This design was run with a modified .lib file in place of the original IHP SG13G2 PDK's. Gate delays, capacitances and power were changed (see the excerpt below), so these are not the results of the original IHP SG13G2. The PDK's .lef, .gds and wire RC files are unchanged.

`src/rtl/icache_req_arb.sv`:
```
// rtl/icache_req_arb.sv - demand/prefetch arbiter and outstanding-request tracker for the icache port
module icache_req_arb #(
    parameter int N_OUTST     = 4,
    parameter int STARVE_MAX  = 3,
    parameter int ID_W        = 4,
    parameter int CL_SZ_WORDS = 4,
    parameter int SLOT_W      = (N_OUTST > 1) ? $clog2(N_OUTST) : 1,
    parameter int LINE_W      = CL_SZ_WORDS * 32
) (
    input  logic              clk,
    input  logic              reset,
    input  logic              dm_req_valid,
    output logic              dm_req_ready,
    input  logic [31:0]       dm_req_addr,
    input  logic [ID_W-1:0]   dm_req_id,
    input  logic              pf_req_valid,
    output logic              pf_req_ready,
    input  logic [31:0]       pf_req_addr,
    input  logic [ID_W-1:0]   pf_req_id,
    input  logic              flush,
    output logic              ic_req_valid,
    output logic [31:0]       ic_req_addr,
    output logic [SLOT_W-1:0] ic_req_id,
    input  logic              ic_rsp_valid,
    input  logic [SLOT_W-1:0] ic_rsp_id,
    input  logic [LINE_W-1:0] ic_rsp_data,
    output logic              dm_rsp_valid,
    output logic [ID_W-1:0]   dm_rsp_id,
    output logic [LINE_W-1:0] dm_rsp_data,
    output logic              pf_rsp_valid,
    output logic [ID_W-1:0]   pf_rsp_id,
    output logic [LINE_W-1:0] pf_rsp_data,
    output logic              busy
);

    localparam int CNT_W = $clog2(STARVE_MAX + 1);
    localparam logic [CNT_W-1:0] STARVE_LIM = CNT_W'(STARVE_MAX);

    // Slot table: src 0 = demand, 1 = prefetch; killed marks demand lines made stale by flush
    logic [N_OUTST-1:0] slot_valid;
    logic [N_OUTST-1:0] slot_src;
    logic [N_OUTST-1:0] slot_killed;
    logic [ID_W-1:0]    slot_orig_id [N_OUTST];
    logic [CNT_W-1:0]   starve_cnt;

    logic              free_avail;
    logic [SLOT_W-1:0] free_idx;
    logic              dm_grant;
    logic              pf_grant;
    logic              grant;
    logic              rsp_live;
    logic              rsp_src;
    logic [ID_W-1:0]   rsp_orig_id;

    // Lowest-index free slot, taken from registered state only (no reuse of a slot freed this cycle)
    always_comb begin
        free_idx = '0;
        for (int i = N_OUTST - 1; i >= 0; i--) begin
            if (!slot_valid[i]) begin
                free_idx = SLOT_W'(i);
            end
        end
    end

    assign free_avail = ~&slot_valid;

    // Demand normally wins; it backs off during flush and when the prefetcher has waited too long
    assign dm_req_ready = free_avail & ~flush & ~reset
                        & ~(pf_req_valid & (starve_cnt == STARVE_LIM));
    assign pf_req_ready = free_avail & ~reset & ~(dm_req_valid & dm_req_ready);

    assign dm_grant = dm_req_valid & dm_req_ready;
    assign pf_grant = pf_req_valid & pf_req_ready;
    assign grant    = dm_grant | pf_grant;

    assign ic_req_valid = grant;
    assign ic_req_addr  = dm_grant ? dm_req_addr : pf_req_addr;
    assign ic_req_id    = free_idx;

    // Response lookup: route live lines back to their requester with the original id
    always_comb begin
        rsp_live    = ic_rsp_valid & slot_valid[ic_rsp_id] & ~slot_killed[ic_rsp_id];
        rsp_src     = slot_src[ic_rsp_id];
        rsp_orig_id = slot_orig_id[ic_rsp_id];
    end

    // A demand line landing in the flush cycle is already stale, so it is dropped too
    assign dm_rsp_valid = rsp_live & ~rsp_src & ~flush & ~reset;
    assign dm_rsp_id    = rsp_orig_id;
    assign dm_rsp_data  = ic_rsp_data;
    assign pf_rsp_valid = rsp_live & rsp_src & ~reset;
    assign pf_rsp_id    = rsp_orig_id;
    assign pf_rsp_data  = ic_rsp_data;

    assign busy = |slot_valid;

    // Slot table update: retire on response, kill demand slots on flush, then fill the granted slot
    always_ff @(posedge clk) begin
        if (reset) begin
            slot_valid  <= '0;
            slot_src    <= '0;
            slot_killed <= '0;
            for (int i = 0; i < N_OUTST; i++) begin
                slot_orig_id[i] <= '0;
            end
        end else begin
            if (ic_rsp_valid) begin
                slot_valid[ic_rsp_id] <= 1'b0;
            end
            if (flush) begin
                slot_killed <= slot_killed | (slot_valid & ~slot_src);
            end
            if (grant) begin
                slot_valid[free_idx]   <= 1'b1;
                slot_src[free_idx]     <= pf_grant;
                slot_orig_id[free_idx] <= pf_grant ? pf_req_id : dm_req_id;
                slot_killed[free_idx]  <= 1'b0;
            end
        end
    end

    // Count back-to-back demand wins while the prefetcher waits; saturates at the limit
    always_ff @(posedge clk) begin
        if (reset) begin
            starve_cnt <= '0;
        end else if (dm_grant && pf_req_valid) begin
            if (starve_cnt != STARVE_LIM) begin
                starve_cnt <= starve_cnt + CNT_W'(1);
            end
        end else if (pf_grant || !pf_req_valid) begin
            starve_cnt <= '0;
        end
    end

    rsp_to_live_slot: assert property (@(posedge clk) disable iff (reset)
        ic_rsp_valid |-> slot_valid[ic_rsp_id]);

endmodule

```
`config.mk`:
```
export PLATFORM = ihp-sg13g2
export DESIGN_NAME = icache_req_arb
export DESIGN_NICKNAME = d
export VERILOG_FILES = /design/src/rtl/icache_req_arb.sv
export SDC_FILE = /design/constraint.sdc
export NUM_CORES = 1
export LEC_CHECK = 0
export ABC_AREA = 1
export BUFFER_PORTS_ARGS = -buffer_cell sg13g2_buf_2
export CORE_MARGIN = 25
export CORE_UTILIZATION = 36
export CTS_CLUSTER_SIZE = 7
export DETAILED_ROUTE_END_ITERATION = 12
export GPL_TIMING_DRIVEN = 0
export LIB_FILES = /design/modified/sg13g2_stdcell_typ_1p20V_25C.lib
export PLACE_DENSITY = 0.92
export SLEW_MARGIN = 40
export SYNTH_ARGS = -nofsm -noshare
export SYNTH_HDL_FRONTEND = slang
export SYNTH_SLANG_ARGS = --single-unit
```
`constraint.sdc`:
```
create_clock -name clk -period 4.4 [get_ports clk]
set_clock_uncertainty 0.2 [all_clocks]
set_input_delay 0.88 -clock clk [delete_from_list [all_inputs] [get_ports clk]]
set_output_delay 0.88 -clock clk [all_outputs]
set_load 0.02 [all_outputs]
```
`ihp-sg13g2_excerpts/config.mk`:
```
# Excerpt of ihp-sg13g2/config.mk
# The design's config.mk overrides what is set with ?=.
export DONT_USE_CELLS += \
sg13g2_lgcp_1 \
sg13g2_sighold \
sg13g2_slgcp_1 \
sg13g2_dfrbp_2
export MIN_ROUTING_LAYER    ?= Metal2
export MAX_ROUTING_LAYER    ?= Metal5
```
`ihp-sg13g2_excerpts/tech.lef`:
```
# Excerpt of ihp-sg13g2/lef/sg13g2_tech.lef
LAYER Metal2
  TYPE ROUTING ;
  DIRECTION VERTICAL ;
  PITCH 0.48 ;
  WIDTH 0.20 ;
END Metal2
LAYER Metal3
  TYPE ROUTING ;
  DIRECTION HORIZONTAL ;
  PITCH 0.42 ;
  WIDTH 0.20 ;
END Metal3
LAYER Metal4
  TYPE ROUTING ;
  DIRECTION VERTICAL ;
  PITCH 0.48 ;
  WIDTH 0.20 ;
END Metal4
LAYER Metal5
  TYPE ROUTING ;
  DIRECTION HORIZONTAL ;
  PITCH 0.42 ;
  WIDTH 0.20 ;
END Metal5
# Excerpt of ihp-sg13g2/lef/sg13g2_stdcell.lef
SITE CoreSite
  CLASS CORE ;
  SIZE 0.48 BY 3.78 ;
END CoreSite
```
`ihp-sg13g2_excerpts/setRC.tcl`:
```
# Excerpt of ihp-sg13g2/setRC.tcl
# Resistance in kohm and capacitance in pF, per um of wire. Final timing uses extracted values instead.
set_layer_rc -layer Metal2 -resistance 2.53519E-03 -capacitance 1.69121E-04
set_layer_rc -layer Metal3 -resistance 1.54329E-03 -capacitance 1.82832E-04
set_layer_rc -layer Metal4 -resistance 6.31424E-04 -capacitance 1.66454E-04
set_layer_rc -layer Metal5 -resistance 6.84051E-04 -capacitance 8.57431E-05
set_wire_rc -signal -resistance 2.07259E-03 -capacitance 1.73072E-04
set_wire_rc -clock -resistance 2.48603E-03 -capacitance 1.44812E-04
```
`ihp-sg13g2_excerpts/modified/cells.lib`:
```
/* modified .lib (not the original values) */
/* Excerpt of the modified library that the flow read. Cells: for some kinds of gate, the type with
   the most instances after synthesis (run 1). Some cells of the worst setup path after layout (run
   1) are included. Some of that path's arcs have their delay table, with only the index points near
   the path's slews and loads. Where several tables fit an arc's edges, the slowest sets its delay;
   tables that set no delay on this path are left out. The other tables are samples, cut to their
   first index points. Everything else is left out. */
/* /design/modified/sg13g2_stdcell_typ_1p20V_25C.lib (modified) */
library (sg13g2_stdcell_typ_1p20V_25C) {
  delay_model : table_lookup;
  capacitive_load_unit (1,pf);
  leakage_power_unit : "1pW";
  time_unit : "1ns";
  voltage_unit : "1V";
  input_threshold_pct_fall : 50;
  input_threshold_pct_rise : 50;
  nom_voltage : 1.2;
  output_threshold_pct_fall : 50;
  output_threshold_pct_rise : 50;
  slew_lower_threshold_pct_fall : 20;
  slew_lower_threshold_pct_rise : 20;
  slew_upper_threshold_pct_fall : 80;
  slew_upper_threshold_pct_rise : 80;
  power_lut_template (POWER_7x7ds1) {
    variable_1 : input_transition_time;
    variable_2 : total_output_net_capacitance;
  }
  lu_table_template (TIMING_DELAY_7x7ds1) {
    variable_1 : input_net_transition;
    variable_2 : total_output_net_capacitance;
  }
  power_lut_template (passive_POWER_7x1ds1) {
    variable_1 : input_transition_time;
  }
  cell (sg13g2_a21oi_1) {
    area : 9.072;
    cell_leakage_power : 146.531;
    pin (Y) {
      direction : "output";
      function : "!((A1*A2)+B1)";
      max_capacitance : 0.3;
    }
    pin (A1) {
      direction : "input";
      capacitance : 0.00253169;
    }
    pin (A2) {
      direction : "input";
      capacitance : 0.00256157;
    }
    pin (B1) {
      direction : "input";
      capacitance : 0.00241776;
    }
  }
  cell (sg13g2_a22oi_1) {
    area : 10.8486;
    pin (Y) {
      direction : "output";
      function : "!((A1*A2)+(B1*B2))";
      max_capacitance : 0.3;
      timing () {
        related_pin : "A1";
        timing_sense : negative_unate;
        timing_type : combinational;
        when : "(A2 * B1)";
        cell_fall (TIMING_DELAY_7x7ds1) {
          index_1 ("0.3294, 0.6408, 1.263");
          index_2 ("0.001, 0.0234");
          values ( \
            "0.162713, 0.362462", \
            "0.214834, 0.478875", \
            "0.284417, 0.644791" \
          );
        }
      }
    }
    pin (A1) {
      direction : "input";
      capacitance : 0.00260703;
    }
    pin (A2) {
      direction : "input";
      capacitance : 0.00260038;
    }
    pin (B1) {
      direction : "input";
      capacitance : 0.00255181;
    }
    pin (B2) {
      direction : "input";
      capacitance : 0.00253293;
    }
  }
  cell (sg13g2_and2_1) {
    area : 9.072;
    cell_leakage_power : 287.605;
    pin (X) {
      direction : "output";
      function : "(A*B)";
      max_capacitance : 0.3;
      timing () {
        related_pin : "A";
        timing_sense : positive_unate;
        timing_type : combinational;
        cell_rise (TIMING_DELAY_7x7ds1) {
          index_1 ("0.0186, 0.0966, 0.174");
          index_2 ("0.001, 0.0234");
          values ( \
            "0.0510491, 0.104013", \
            "0.0758351, 0.129549", \
            "0.0921005, 0.14645" \
          );
        }
      }
    }
    pin (A) {
      direction : "input";
      capacitance : 0.0020849;
    }
    pin (B) {
      direction : "input";
      capacitance : 0.00207962;
    }
  }
  cell (sg13g2_buf_1) {
    area : 7.2576;
    cell_leakage_power : 194.158;
    pin (X) {
      direction : "output";
      function : "A";
      max_capacitance : 0.3;
      internal_power () {
        related_pin : "A";
        rise_power (POWER_7x7ds1) {
          index_1 ("0.0186, 0.0966, 0.174");
          index_2 ("0.001, 0.0234, 0.039");
          values ( \
            "0.0068573, 0.0073493, 0.00733667", \
            "0.00653166, 0.00693493, 0.00702709", \
            "0.00657725, 0.00687308, 0.00688343" \
          );
        }
      }
    }
    pin (A) {
      direction : "input";
      capacitance : 0.00176544;
    }
  }
  cell (sg13g2_buf_2) {
    area : 9.072;
    pin (X) {
      direction : "output";
      function : "A";
      max_capacitance : 0.6;
      timing () {
        related_pin : "A";
        timing_sense : positive_unate;
        timing_type : combinational;
        cell_rise (TIMING_DELAY_7x7ds1) {
          index_1 ("0.0186, 0.0966, 0.174");
          index_2 ("0.001, 0.0468");
          values ( \
            "0.0532649, 0.119892", \
            "0.088833, 0.156487", \
            "0.111846, 0.180908" \
          );
        }
      }
    }
    pin (A) {
      direction : "input";
      capacitance : 0.00204302;
    }
  }
  cell (sg13g2_dfrbpq_1) {
    area : 48.9888;
    cell_leakage_power : 602.409;
    pin (Q) {
      direction : "output";
      function : "IQ";
      max_capacitance : 0.3;
      timing () {
        related_pin : "CLK";
        timing_sense : non_unate;
        timing_type : rising_edge;
        cell_rise (TIMING_DELAY_7x7ds1) {
          index_1 ("0.0186, 0.0966");
          index_2 ("0.001, 0.0234, 0.039");
          values ( \
            "0.165691, 0.234849, 0.280764", \
            "0.205516, 0.275284, 0.321322" \
          );
        }
      }
    }
    pin (CLK) {
      direction : "input";
      capacitance : 0.00188338;
      internal_power () {
        rise_power (passive_POWER_7x1ds1) {
          index_1 ("0.0186, 0.0966, 0.174");
          values ( \
            "0.0151341, 0.0146049, 0.0146411" \
          );
        }
      }
    }
    pin (D) {
      direction : "input";
      capacitance : 0.000965342;
    }
    pin (RESET_B) {
      direction : "input";
      capacitance : 0.00345893;
    }
    ff (IQ,IQN) {
      clear : "RESET_B'";
      clocked_on : "CLK";
      next_state : "D";
    }
  }
  cell (sg13g2_inv_1) {
    area : 5.4432;
    cell_leakage_power : 118.446;
    pin (Y) {
      direction : "output";
      function : "!(A)";
      max_capacitance : 0.3;
      timing () {
        related_pin : "A";
        timing_sense : negative_unate;
        timing_type : combinational;
        cell_fall (TIMING_DELAY_7x7ds1) {
          index_1 ("0.0186, 0.0966, 0.174");
          index_2 ("0.001, 0.0234");
          values ( \
            "0.0188896, 0.0685408", \
            "0.0377, 0.111957", \
            "0.0478865, 0.1443" \
          );
        }
      }
    }
    pin (A) {
      direction : "input";
      capacitance : 0.00203589;
    }
  }
  cell (sg13g2_mux2_1) {
    area : 18.144;
    cell_leakage_power : 416.313;
    pin (X) {
      direction : "output";
      function : "(!S*A0)+(S*A1)";
      max_capacitance : 0.3;
      timing () {
        related_pin : "A0";
        timing_sense : positive_unate;
        timing_type : combinational;
        cell_rise (TIMING_DELAY_7x7ds1) {
          index_1 ("0.0186, 0.0966");
          index_2 ("0.001, 0.0234");
          values ( \
            "0.0839835, 0.159055", \
            "0.121735, 0.19716" \
          );
        }
      }
      internal_power () {
        related_pin : "S";
        rise_power (POWER_7x7ds1) {
          index_1 ("0.0186, 0.0966");
          index_2 ("0.001, 0.0234");
          values ( \
            "0.00971214, 0.0101194", \
            "0.00961441, 0.010001" \
          );
        }
      }
    }
    pin (A0) {
      direction : "input";
      capacitance : 0.00244688;
    }
    pin (A1) {
      direction : "input";
      capacitance : 0.00253846;
    }
    pin (S) {
      direction : "input";
      capacitance : 0.00444427;
    }
  }
  cell (sg13g2_nand2_1) {
    area : 7.2576;
    cell_leakage_power : 143.805;
    pin (Y) {
      direction : "output";
      function : "!(A*B)";
      max_capacitance : 0.3;
    }
    pin (A) {
      direction : "input";
      capacitance : 0.00219331;
    }
    pin (B) {
      direction : "input";
      capacitance : 0.00226337;
    }
  }
  cell (sg13g2_nand3_1) {
    area : 9.072;
    pin (Y) {
      direction : "output";
      function : "!(A*B*C)";
      max_capacitance : 0.3;
      timing () {
        related_pin : "A";
        timing_sense : negative_unate;
        timing_type : combinational;
        cell_fall (TIMING_DELAY_7x7ds1) {
          index_1 ("0.0186, 0.0966, 0.174");
          index_2 ("0.001, 0.0234");
          values ( \
            "0.0492012, 0.201872", \
            "0.0777511, 0.243131", \
            "0.0959092, 0.282608" \
          );
        }
      }
    }
    pin (A) {
      direction : "input";
      capacitance : 0.00218863;
    }
    pin (B) {
      direction : "input";
      capacitance : 0.00228721;
    }
    pin (C) {
      direction : "input";
      capacitance : 0.00226417;
    }
  }
  cell (sg13g2_nor2_1) {
    area : 7.2576;
    cell_leakage_power : 87.8989;
    pin (Y) {
      direction : "output";
      function : "!(A+B)";
      max_capacitance : 0.3;
    }
    pin (A) {
      direction : "input";
      capacitance : 0.00243254;
    }
    pin (B) {
      direction : "input";
      capacitance : 0.00233525;
    }
  }
  cell (sg13g2_nor3_1) {
    area : 9.072;
    pin (Y) {
      direction : "output";
      function : "!(A+B+C)";
      max_capacitance : 0.3;
      timing () {
        related_pin : "C";
        timing_sense : negative_unate;
        timing_type : combinational;
        cell_rise (TIMING_DELAY_7x7ds1) {
          index_1 ("0.0186, 0.0966, 0.174");
          index_2 ("0.001, 0.0234");
          values ( \
            "0.0725604, 0.337792", \
            "0.105505, 0.376622", \
            "0.127245, 0.416654" \
          );
        }
      }
    }
    pin (A) {
      direction : "input";
      capacitance : 0.00240878;
    }
    pin (B) {
      direction : "input";
      capacitance : 0.00241781;
    }
    pin (C) {
      direction : "input";
      capacitance : 0.00231901;
    }
  }
  cell (sg13g2_o21ai_1) {
    area : 9.072;
    cell_leakage_power : 221.62;
    pin (Y) {
      direction : "output";
      function : "!((A1+A2)*B1)";
      max_capacitance : 0.3;
      timing () {
        related_pin : "B1";
        timing_sense : negative_unate;
        timing_type : combinational;
        when : "(!A1 * A2)";
        cell_rise (TIMING_DELAY_7x7ds1) {
          index_1 ("0.0966, 0.174");
          index_2 ("0.001, 0.0234, 0.039");
          values ( \
            "0.0474924, 0.139893, 0.190647", \
            "0.0593867, 0.174278, 0.229188" \
          );
        }
      }
    }
    pin (A1) {
      direction : "input";
      capacitance : 0.00256238;
    }
    pin (A2) {
      direction : "input";
      capacitance : 0.00253886;
    }
    pin (B1) {
      direction : "input";
      capacitance : 0.00243932;
    }
  }
  cell (sg13g2_tiehi) {
    area : 7.2576;
    cell_leakage_power : 110.906;
    pin (L_HI) {
      direction : "output";
      function : "1";
    }
  }
}
```
The following results are with the modified .lib, not the original.
=== Yosys cells after proc, flatten, opt, wreduce, memory -nomap -nowiden ===
Memories as Yosys holds them, arrays and structs flattened.
Index checks and enable logic that the tools add are counted.

* Register bits: 14
* RAM bits: 16
* Logic and storage cells: 88
* Memories: 1

{| class="wikitable"
|+ Memory list
! memory !! depth !! width !! rd ports !! clocked after memory_dff !! wr ports !! line !! text
|-
| slot_orig_id || 4 || 4 || 1 || 0 || 4 || 43 || <nowiki>logic [ID_W-1:0] slot_orig_id [N_OUTST];</nowiki>
|}

* $add $sub $neg: 1
* $lt $le $gt $ge: 4
* Equality and inequality tests: 3
* Mux-type cells: 34
* Bitwise gates (word level): 30
* Reduce and logical (&&, ||, !) cells: 11

{| class="wikitable"
|+ Operator list
! cell !! number
|-
| $mux 32 || 1
|-
| $mux 4 || 8
|-
| $mux 2 || 8
|-
| $and 1x1->1 || 15
|-
| $and 4x4->4 || 3
|-
| $not 4->4 || 3
|-
| $mux 1 || 11
|-
| $or 4x4->4 || 2
|-
| $reduce_or 4->1 || 2
|-
| $bmux 1 s2 || 3
|-
| $lt 2x3->1 const B || 2
|-
| $not 1->1 || 6
|-
| $bwmux 4 || 1
|-
| $demux 1 s2 || 2
|-
| $ge 2x1->1 const B || 2
|-
| $reduce_and 4->1 || 1
|-
| $logic_and 1x1->1 || 3
|-
| $add 2x1->2 const B || 1
|-
| $eq 2x2->1 const B || 1
|-
| $logic_not 1->1 || 2
|-
| $ne 2x1->1 const B || 1
|-
| $ne 2x2->1 const B || 1
|-
| $reduce_and 2->1 || 1
|-
| $reduce_bool 2->1 || 1
|-
| other kinds (2) || 2
|}

=== Logic depth before layout (Yosys ltp) ===
Gate-level depths: netlist (run 1).

* Depth after elaboration: 15
* Mapped depth: 12

=== Worst setup path after synthesis (run 1) ===
No wires, ideal clock.

* Path type: input to output
* From: in ic_rsp_id[0]
* To: out dm_rsp_valid
* Arrival time: 1.758 ns
* Slack: 1.562 ns
* Cell stages on the path: 6
* Cell sequence: inv_1 > nor2_1 > a22oi_1 > o21ai_1 > nand3_1 > nor3_1

* Word-level cells in the longest chain between the ends: 7
* Elaborated cells between the ends (all ways): 13
* Classes of those cells: mux: 6; bitwise: 7

{| class="wikitable"
|+ Ends and longest elaborated chain
! what !! line !! text
|-
| from (decl) || 25 || <nowiki>input logic [SLOT_W-1:0] ic_rsp_id,</nowiki>
|-
| $bmux 1 s2 || 82 || <nowiki>rsp_live = ic_rsp_valid & slot_valid[ic_rsp_id] & ~slot_killed[ic_rsp_id];</nowiki>
|-
| $mux 1 (implied by the code) || 82 ||
|-
| $and 1x1->1 / $not 1->1 (equally long branches) || 82 ||
|-
| $and 1x1->1 || 82 ||
|-
| $and 1x1->1 (*) (3 in a row) || 88 || <nowiki>assign dm_rsp_valid = rsp_live & ~rsp_src & ~flush & ~reset;</nowiki>
|-
| to (decl) || 27 || <nowiki>output logic dm_rsp_valid,</nowiki>
|}

Mark *: on every way between the ends. The rest lies on a longest branch, timed or not. The select of a mux whose other input is x is not followed.

=== Worst setup path after layout (run 1) ===
Same ends and word-level chain as after synthesis.

=== Use of the excerpt's cells after synthesis (run 1) ===
{| class="wikitable"
|+ Cells by type
! cell type !! number !! area of all instances (um^2)
|-
| buf_1 || 265 || 1923.3
|-
| nand2_1 || 44 || 319.3
|-
| inv_1 || 36 || 196.0
|-
| mux2_1 || 32 || 580.6
|-
| dfrbpq_1 || 30 || 1469.7
|-
| o21ai_1 || 29 || 263.1
|-
| nor2_1 || 18 || 130.6
|-
| nand3_1 || 16 || 145.2
|-
| a21oi_1 || 10 || 90.7
|-
| a22oi_1 || 7 || 75.9
|-
| and2_1 || 3 || 27.2
|-
| nor3_1 || 3 || 27.2
|-
| buf_2 || 2 || 18.1
|-
| tiehi || 1 || 7.3
|-
| other types (9) || 14 || 157.9
|-
| total || 510 || 5432.0
|}

=== Cell delays on the worst setup path of the routed design (run 1) ===
Loads are pin plus wire capacitance. Wire resistance can move a delay away from a plain table lookup.

* Path type: input to output
* Input arrival: 0.8800 ns

{| class="wikitable"
|+ Arcs
! cell type !! pins !! edges !! input wire delay (ns) !! slew at the input (ns) !! load capacitance (pF) !! cell delay (ns)
|-
| buf_2 || A -> X || rise -> rise || 0.0001 || 0.0001 || 0.0313 || 0.0884
|-
| inv_1 || A -> Y || rise -> fall || 0.0006 || 0.0688 || 0.0084 || 0.0525
|-
| buf_1 || A -> X || fall -> fall || 0.0000 || 0.0381 || 0.0377 || 0.1407
|-
| nor2_1 || B -> Y || fall -> rise || 0.0002 || 0.1157 || 0.0302 || 0.3312
|-
| a22oi_1 || A1 -> Y || rise -> fall || 0.0002 || 0.3460 || 0.0047 || 0.1991
|-
| o21ai_1 || B1 -> Y || fall -> rise || 0.0000 || 0.1388 || 0.0033 || 0.0647
|-
| nand3_1 || A -> Y || rise -> fall || 0.0000 || 0.0733 || 0.0060 || 0.1052
|-
| nor3_1 || C -> Y || fall -> rise || 0.0000 || 0.0882 || 0.0051 || 0.1516
|-
| buf_2 || A -> X || rise -> rise || 0.0001 || 0.1438 || 0.0275 || 0.1422
|}

* Arrival time: 2.1574 ns
* Data required time: 3.3200 ns
* Slack: 1.1626 ns

The following results are with the modified .lib, not the original.
==> results of run 1 <==
layout make-up:
| cell class | count | share of cell area (%) |
|---|---|---|
| plain buffers | 268 | 21.06 |
| clock buffers | 9 | 1.407 |
| clock inverters | 2 | 0.1172 |
| inverters | 37 | 2.227 |
| multi-input cells | 174 | 19.30 |
| flip-flops and latches | 30 | 15.83 |
| tie cells | 30 | 2.345 |
| repair buffers | 387 | 37.71 |
registers in the layout, indices dropped and copies added (netlist names):
signal and cells:
slot_valid 4, starve_cnt 2, slot_killed 4, slot_orig_id 16, slot_src 4
cells in the final DEF, fill, tap and decap left out:
master	netlist	final
a21o_1	2	2
a21oi_1	10	10
a22oi_1	7	7
and2_1	3	3
and3_1	1	1
buf_1	265	270
buf_2	2	384
buf_4	1	10
dfrbpq_1	30	30
inv_1	36	38
inv_4	1	1
mux2_1	32	32
nand2_1	44	44
nand2_2	3	3
nand2b_1	1	1
nand3_1	16	16
nand4_1	3	3
nor2_1	18	18
nor2b_1	1	1
nor3_1	3	3
nor4_1	1	1
o21ai_1	29	29
tiehi	1	30
report_power, final:
group,total (mW),internal [mW],switching [mW]
combinational,0.377,0.176,0.200
clock,0.144,0.0915,0.0521
sequential,0.524,0.521,0.00272
total,1.04,0.789,0.255
final timing paths:
check	from	to	slack, ns	depth (start not counted)
worst min register to register	slot_orig_id[0][2]	slot_orig_id[0][2]	0.1	2
worst min-delay path	slot_orig_id[0][2]	slot_orig_id[0][2]	0.1	2
worst max-delay path	ic_rsp_id[0]	dm_rsp_valid	1.16	9
worst max register to register	slot_valid[0]	slot_killed[1]	2.77	9
worst min-delay path, delay by kind of cell, from the launching register on:
family / cells / cell delay, ns
AOI/OAI and AO/OA: 1 / 0.05
buffers and inverters: 1 / 0.03
DFF: 1 / 0.19
kinds of logic (layout without fill, tap and decap cells):
group,Yosys count,after routing
AO/OA/AOI/OAI,48,48
buffers and inverters,305,703
flip-flops,30,30
multiplexers,32,32
other,1,30
AND/OR/NAND/NOR,94,94
through the flow:
stage          utilization [%]  area, um2  cells  setup WS, ns
2_1_floorplan                -       5643    539         1.562
3_3_place_gp             61.52       9108    921         1.279
3_5_place_dp             61.76       9145    926         1.206
4_1_cts                  62.72       9286    937         1.206
5_1_grt                  62.72       9286    937        0.9883
6_report                 62.72       9286    937         1.163
routing by layer:
layer	share of wire (%)	track usage [%]	vias to the layer above	routed length (um)
Metal2	49	36.53	2243	17810
Metal1	-	-	2197	-
Metal3	43	23.68	221	15640
Metal5	1.2	0.6924	-	434
Metal4	6.5	2.153	16	2373
==> run metrics, run 1 <==
WL/cell roughly 39 um; commonest cells in the netlist buf_1 (265), nand2_1 (44), inv_1 (36), mux2_1 (32), dfrbpq_1 (30); first-pass GRT wire length 46920 um; Syn-to-layout area delta 70.94%; total number of vias 4677; initial antenna violation count 0; post-synth cell types 23; Overall Power 1.045 mW; Setup CP Type primary input to output pin; Layout fillers 824; synthesized flop and latch total 30; vias in the first global route about 4200; post-synthesis simple-gate area fraction 13.93%; remaining routing DRC violations 0; Final Setup Violations 0; I/O pins 512; multi-input logic area 0.001793 mm2; Detailed Route WL about 36000 um; Clock Pin Slew Worst Setup and Hold Paths 0.03 ns; RSZ-0062 raised after global routing false; largest net degree at the start of global routing 9; Top cell by count, worst path buf_2; CTS tree built; Peak VDD IR between 2000 and 2500 uV; fmax 308.9 MHz; Leakage 759.5 nW; Antenna Nets Post-Route 0; Clk Latency, worst-skew pair 0.19 ns; critical path launch point type primary input; final layout net count 1145; tap cell count 0; yosys synthesis warning count 1; Worst Path Max Fanout 8; die area between 0.02 and 0.03 mm2; core box area 0.01481 mm2; cell with the most instances after synthesis buf_1; share of the synthesized area in the top cell type 35.41%; slowest stage delay, CP 0.33 ns; htree depth 3; PwrDens ~110 mW/mm2; root buf cell buf_4; via-per-instance ratio 4.991; max-fanout violation count 0; setup bufs post-CTS 0; Post-synth top flop dfrbpq_1; CTS buffer count 9; Worst Path Buf+Inv 4; main area contributors after synthesis buf_1 (35%), dfrbpq_1 (27%), mux2_1 (11%); IO buf count between 300 and 400; CTS Buffer Depth 2; num rows 32; share of layout cells above drive strength 1 42.48%; Num Clock Sinks 30; WP data arrival 2.16 ns; Hold Slack slightly below 0.1 ns; total grt overflow 0; Compound-Gate Fraction of Synth Area 8.379%; Tcrit/Tclk final 73.58%; xor-xnor portion of the synthesized cell area 0%; Avg Inst Size Synth 10.65 um2; register area share after synthesis 27.06%; Post-Syn Area 0.005432 mm2; CTS Hold Bufs 0; Slew Limit Fails 0; Critical Path Sink Type output pin; Initial Util 36.69%; area leader, netlist buf_1; outcome finished clean; TritonRoute pass-1 iters 4; gr usage total 15.37%; Hold WC Path Type register to register; Die H 172.8 um; Worst slew margin 86.20%; required time worst endpoint 3.32 ns; n_diodes 0; Slew @ Worst Pin 0.3460 ns; Resized cells post-CTS 0; endpoints failing hold 0; gpl congestion 0.8641; max cap viols 0; mux cell area share after synthesis 10.69%; CP Cell Sequence buf_2 -> inv_1 -> buf_1 -> nor2_1 -> a22oi_1 -> o21ai_1 -> nand3_1 -> nor3_1 -> buf_2; post-DP HPWL around 34000 um; largest family of logic cells by synthesized area buffers and inverters; TNS Setup 0 ns; Worst path slowest cell nor2_1; delay-heaviest family, CP simple AND/OR/NAND/NOR gates; Seq. cell area 0.001470 mm2; chip width 172.8 um; Gate Count Post-Synth 510; min Tclk post-route between 3 and 4 ns; initial detailed-routing violation count about 310
Power figures use the tool's default switching activity.
==> run 2: changes to the inputs <==
- CORE_UTILIZATION: 36 -> 30
- PLACE_DENSITY: 0.92 -> 0.82
- clock period: 4.4 -> 2.6 ns (I/O delays scaled with it)
The following results are with the modified .lib, not the original.
==> run metrics, run 2 (synthesis gave the netlist of run 1 again) <==
outcome finished clean (unchanged); Critical Path Sink Type output pin (unchanged); PwrDens 188.8 mW/mm2 (was 112.5 mW/mm2); required time worst endpoint 1.88 ns (was 3.32 ns); vias in the first global route 4148 (was 4222); Worst Path Max Fanout 8 (unchanged); fmax 426.6 MHz; num rows 35 (was 32); largest net degree at the start of global routing 9 (unchanged); total number of vias 4505 (was 4677); Critical R2R Launch slot_valid[0] (unchanged); initial detailed-routing violation count 304 (was 314); tap cell count 0 (unchanged); finished layout cell area 0.009290 mm2 (was 0.009286 mm2); share of layout cells above drive strength 1 42.58% (was 42.48%); core box area 0.01772 mm2 (was 0.01481 mm2); Biggest register slot_orig_id (unchanged); max-fanout violation count 0 (unchanged); root buf cell buf_4 (unchanged); total grt overflow 0 (unchanged); Leakage 1078 nW (was 759.5 nW); Worst slew margin 90.18% (was 86.20%); Slew Limit Fails 0 (unchanged); CTS Buffer Depth 2 (unchanged); Antenna Nets Post-Route 0 (unchanged); hold path start slot_orig_id[0][1] (was slot_orig_id[0][2]); RSZ-0062 raised after global routing false (unchanged); R2R setup slack 1.00 ns (was 2.77 ns); Peak VDD IR 8329 uV (was 2060 uV); endpoints failing hold 0 (unchanged); number of flip-flops in the largest register 16 (unchanged); IO buf count 382 (unchanged); commonest non-fill, non-tap cell in the layout buf_2 (unchanged); Syn-to-layout area delta 71.01% (was 70.94%); setup bufs post-CTS 0 (unchanged); Placed Area 0.009145 mm2 (unchanged); via-per-instance ratio 4.808 (was 4.991); TNS Setup 0 ns (unchanged); I/O pins 512 (unchanged); CTS tree built (unchanged); final core occ 52.43% (was 62.72%); max cap viols 0 (unchanged); commonest non-fill, non-tap cells in the layout buf_2 (384), buf_1 (270), nand2_1 (44) (unchanged); WL/cell 37.02 um (was 38.69 um); routed wl Metal4 2219 um (was 2373 um); post-DP HPWL 32580 um (was 33930 um); chip width 184.6 um (was 172.8 um); Hold WC Path Type register to register (unchanged); n_diodes 0 (unchanged); gpl congestion 0.8115 (was 0.8641); Hold EP slot_orig_id[0][1] (was slot_orig_id[0][2]); Slew @ Worst Pin 0.2461 ns (was 0.3460 ns); first-pass GRT wire length 43600 um (was 46920 um); Layout fillers 1114 (was 824); Clock Pin Slew Worst Setup and Hold Paths 0.03 ns (about the same); Detailed Route WL 34690 um (was 36260 um); remaining routing DRC violations 0 (unchanged); Num Clock Sinks 30 (unchanged); Setup CP Type primary input to output pin (unchanged); final layout net count 1145 (unchanged); Resized cells post-CTS 0 (unchanged); htree depth 3 (unchanged); R2R depth 9 (unchanged); CTS Hold Bufs 0 (unchanged); initial antenna violation count 0 (unchanged); Initial Util 30.66% (was 36.69%); CTS buffer count 9 (unchanged); gr usage total 12.72% (was 15.37%); Final Setup Violations 0 (unchanged); min Tclk post-route 2.344 ns; post-placement cell count 926 (unchanged); WP data arrival 1.62 ns (was 2.16 ns); Hold Path Stages 2 (unchanged); die area 0.03406 mm2 (was 0.02987 mm2); Die H 184.6 um (was 172.8 um); Tcrit/Tclk final 90.16%; TritonRoute pass-1 iters 5 (was 4); Clk Latency, worst-skew pair 0.19 ns (about the same); terminus of the critical flop-to-flop path slot_killed[1] (unchanged); Metal2 wire length 16740 um (was 17810 um); critical path launch point type primary input (unchanged); Metal3 WL 15180 um (was 15640 um); final std cells w/o fill 937 (unchanged)
## run 2: cell count changes in the layout (fill, tap and decap cells not counted)
cell,change
nor2_1,-1
nor2_2,+1
## run 2: per-layer routing
metal / track usage, % / part of all wire (%)
Metal5: 0.7277 / 1.6
Metal3: 19.86 / 44
Metal2: 29.54 / 48
Metal4: 1.948 / 6.4
## run 2: final cells by class
type                            instances  area [um2]  area share (%)
Sequential cell                        30        1470           15.82
Clock inverter                          2       10.89          0.1172
Buffer                                268        1956           21.05
Inverter                               37       206.8           2.227
Clock buffer                            9       130.6           1.406
Tie cell                               30       217.7           2.344
Timing Repair Buffer                  387        3502           37.70
Multi-Input combinational cell        174        1796           19.34
## run 2: worst max path at each step
stage / to / cells after the start / from
after floorplan: dm_rsp_valid / 6 / ic_rsp_id[0]
after global placement: dm_rsp_valid / 8 / ic_rsp_id[0]
after detailed placement: dm_rsp_valid / 9 / ic_rsp_id[0]
after CTS: dm_rsp_valid / 9 / ic_rsp_id[0]
after global routing: ic_req_addr[29] / 9 / slot_valid[0]
final: dm_rsp_valid / 9 / ic_rsp_id[0]
## run 2: through the flow
step	hold slack (ns)	power, mW	setup WS, ns
3_3_place_gp	0.08505	1.511	0.2097
3_5_place_dp	0.08691	1.519	0.1090
2_1_floorplan	0.07401	1.211	0.4823
6_report	0.09878	1.754	0.2558
4_1_cts	0.09897	1.763	0.1000
5_1_grt	0.1206	1.820	0.09710
## run 2: power breakdown
part           internal, mW  switching [mW]
sequential            0.882         0.00451
combinational         0.298           0.328
clock                 0.155          0.0853
## run 2: worst max-delay path, cell delays in order
cell	delay [ns]
buf_2	0.09
inv_1	0.05
buf_1	0.14
nor2_2	0.20
a22oi_1	0.15
o21ai_1	0.06
nand3_1	0.11
nor3_1	0.16
buf_2	0.14
==> run 3: changes to the inputs <==
- CORE_UTILIZATION: 30 -> 36
- PLACE_DENSITY: 0.82 -> 0.92
- clock period: 2.6 -> 2.7 ns (I/O delays scaled with it)
The following results are with the modified .lib, not the original.
==> run metrics, run 3 (synthesis gave the netlist of run 1 again) <==
number of flip-flops in the largest register 16 (unchanged); Biggest register slot_orig_id (unchanged); Antenna Nets Post-Route 0 (unchanged); commonest non-fill, non-tap cells in the layout buf_2 (384), buf_1 (270), nand2_1 (44) (unchanged); htree depth 3 (unchanged); CTS Hold Bufs 0 (unchanged); endpoints failing hold 0 (unchanged); Internal 1.286 mW (was 1.335 mW); setup bufs post-CTS 0 (unchanged); commonest non-fill, non-tap cell in the layout buf_2 (unchanged); Final Setup Violations 0 (unchanged); Slew @ Worst Pin 0.2414 ns (was 0.2461 ns); post-DP HPWL 33930 um (was 32580 um); Worst Path Max Fanout 8 (unchanged); final layout net count 1145 (unchanged); Leakage 758.8 nW (was 1078 nW); RSZ-0062 raised after global routing false (unchanged); I/O pins 512 (unchanged); clock power share 13.8% (was 13.7%); Clock Pin Slew Worst Setup and Hold Paths 0.03 ns (about the same); Die H 172.8 um (was 184.6 um); Peak VDD IR 3356 uV (was 8329 uV); Critical R2R Launch slot_valid[0] (unchanged); root buf cell buf_4 (unchanged); gr usage total 15.37% (was 12.72%); Worst slew margin 90.37% (was 90.18%); TNS Setup 0 ns (unchanged); Net Switching 0.4155 mW (was 0.4179 mW); via-per-instance ratio 5.018 (was 4.808); first-pass GRT wire length 46920 um (was 43600 um); WL/cell 38.68 um (was 37.02 um); CTS buffer count 9 (unchanged); initial detailed-routing violation count 335 (was 304); hold path start slot_orig_id[0][2] (was slot_orig_id[0][1]); critical path launch point type primary input (unchanged); required time worst endpoint 1.96 ns (was 1.88 ns); Initial Util 36.69% (was 30.66%); WP data arrival 1.69 ns (was 1.62 ns); vias in the first global route 4222 (was 4148); CTS Buffer Depth 2 (unchanged); IO buf count 382 (unchanged); remaining routing DRC violations 0 (unchanged); CTS tree built (unchanged); min Tclk post-route 2.429 ns; Seq pwr share 50.1% (was 50.5%); Layout fillers 826 (was 1114); Hold Slack 0.09754 ns (was 0.09878 ns); Syn-to-layout area delta 71.01% (unchanged); Tcrit/Tclk final 89.96%; share of layout cells above drive strength 1 42.58% (unchanged); PwrDens 183.2 mW/mm2 (was 188.8 mW/mm2); Resized cells post-CTS 0 (unchanged); total number of vias 4702 (was 4505); chip width 172.8 um (was 184.6 um); tap cell count 0 (unchanged); core box area 0.01481 mm2 (was 0.01772 mm2); die area 0.02987 mm2 (was 0.03406 mm2); TritonRoute pass-1 iters 4 (was 5); max cap viols 0 (unchanged); Detailed Route WL 36240 um (was 34690 um); Worst Setup SP reset (was ic_rsp_id[0]); Slew Limit Fails 0 (unchanged); sw frac 24.42% (was 23.83%); largest net degree at the start of global routing 9 (unchanged); Setup CP Type primary input to output pin (unchanged); fmax 411.7 MHz; total grt overflow 0 (unchanged); Hold WC Path Type register to register (unchanged); max-fanout violation count 0 (unchanged); Num Clock Sinks 30 (unchanged); Critical Path Sink Type output pin (unchanged); outcome finished clean (unchanged); num rows 32 (was 35); Seq. cell area 0.001470 mm2 (unchanged); gpl congestion 0.8641 (was 0.8115); multi-input logic area 0.001796 mm2 (unchanged); Gate power share 36.1% (was 35.7%); initial antenna violation count 0 (unchanged); Clk Latency, worst-skew pair 0.19 ns (about the same); n_diodes 0 (unchanged)
run 3: cell counts in the layout (fill, tap and decap cells not counted):
No cell type changed its count.
run 3: power groups by stage:
| stage | combinational [mW] | sequential [mW] | clock [mW] |
|---|---|---|---|
| detailed placement | 0.607 | 0.861 | 0 |
| global route | 0.641 | 0.854 | 0.260 |
| finish | 0.614 | 0.853 | 0.235 |
| CTS | 0.609 | 0.853 | 0.242 |
| floorplan | 0.306 | 0.859 | 0 |
| global placement | 0.596 | 0.861 | 0 |
run 3: cell type report:
cell class / count / area share, %
Inverter: 37 / 2.227
Timing Repair Buffer: 387 / 37.70
Buffer: 268 / 21.05
Clock buffer: 9 / 1.406
Sequential cell: 30 / 15.82
Multi-Input combinational cell: 174 / 19.34
Tie cell: 30 / 2.344
Clock inverter: 2 / 0.1172
run 3: final timing paths:
path | end | slack, ns | cells after the start
setup / recovery | ic_req_addr[17] | 0.27 | 10
hold / removal | slot_orig_id[0][2] | 0.1 | 2
setup reg to reg | slot_killed[1] | 1.07 | 9
hold reg to reg | slot_orig_id[0][2] | 0.1 | 2
run 3: through the flow:
stage / setup WS [ns] / total power [mW] / util, % / area, um2 / instances
6_report: 0.2710 / 1.702 / 62.75 / 9290 / 937
3_3_place_gp: 0.2594 / 1.456 / 61.52 / 9108 / 921
5_1_grt: 0.1444 / 1.755 / 62.75 / 9290 / 937
3_5_place_dp: 0.1860 / 1.469 / 61.76 / 9145 / 926
2_1_floorplan: 0.5423 / 1.166 / - / 5643 / 539
4_1_cts: 0.1859 / 1.705 / 62.72 / 9286 / 937
run 3: worst max-delay path, stage by stage:
cell	delay [ns]
buf_4	0.09
inv_4	0.04
o21ai_1	0.09
inv_1	0.08
nand3_1	0.05
buf_2	0.11
buf_1	0.11
buf_1	0.21
mux2_1	0.24
buf_2	0.12
run 3: metal layers:
| metal | GRT usage, % | wire length, um |
|---|---|---|
| Metal2 | 36.53 | 17740 |
| Metal3 | 23.68 | 15630 |
| Metal4 | 2.153 | 2429 |
| Metal5 | 0.6924 | 442 |
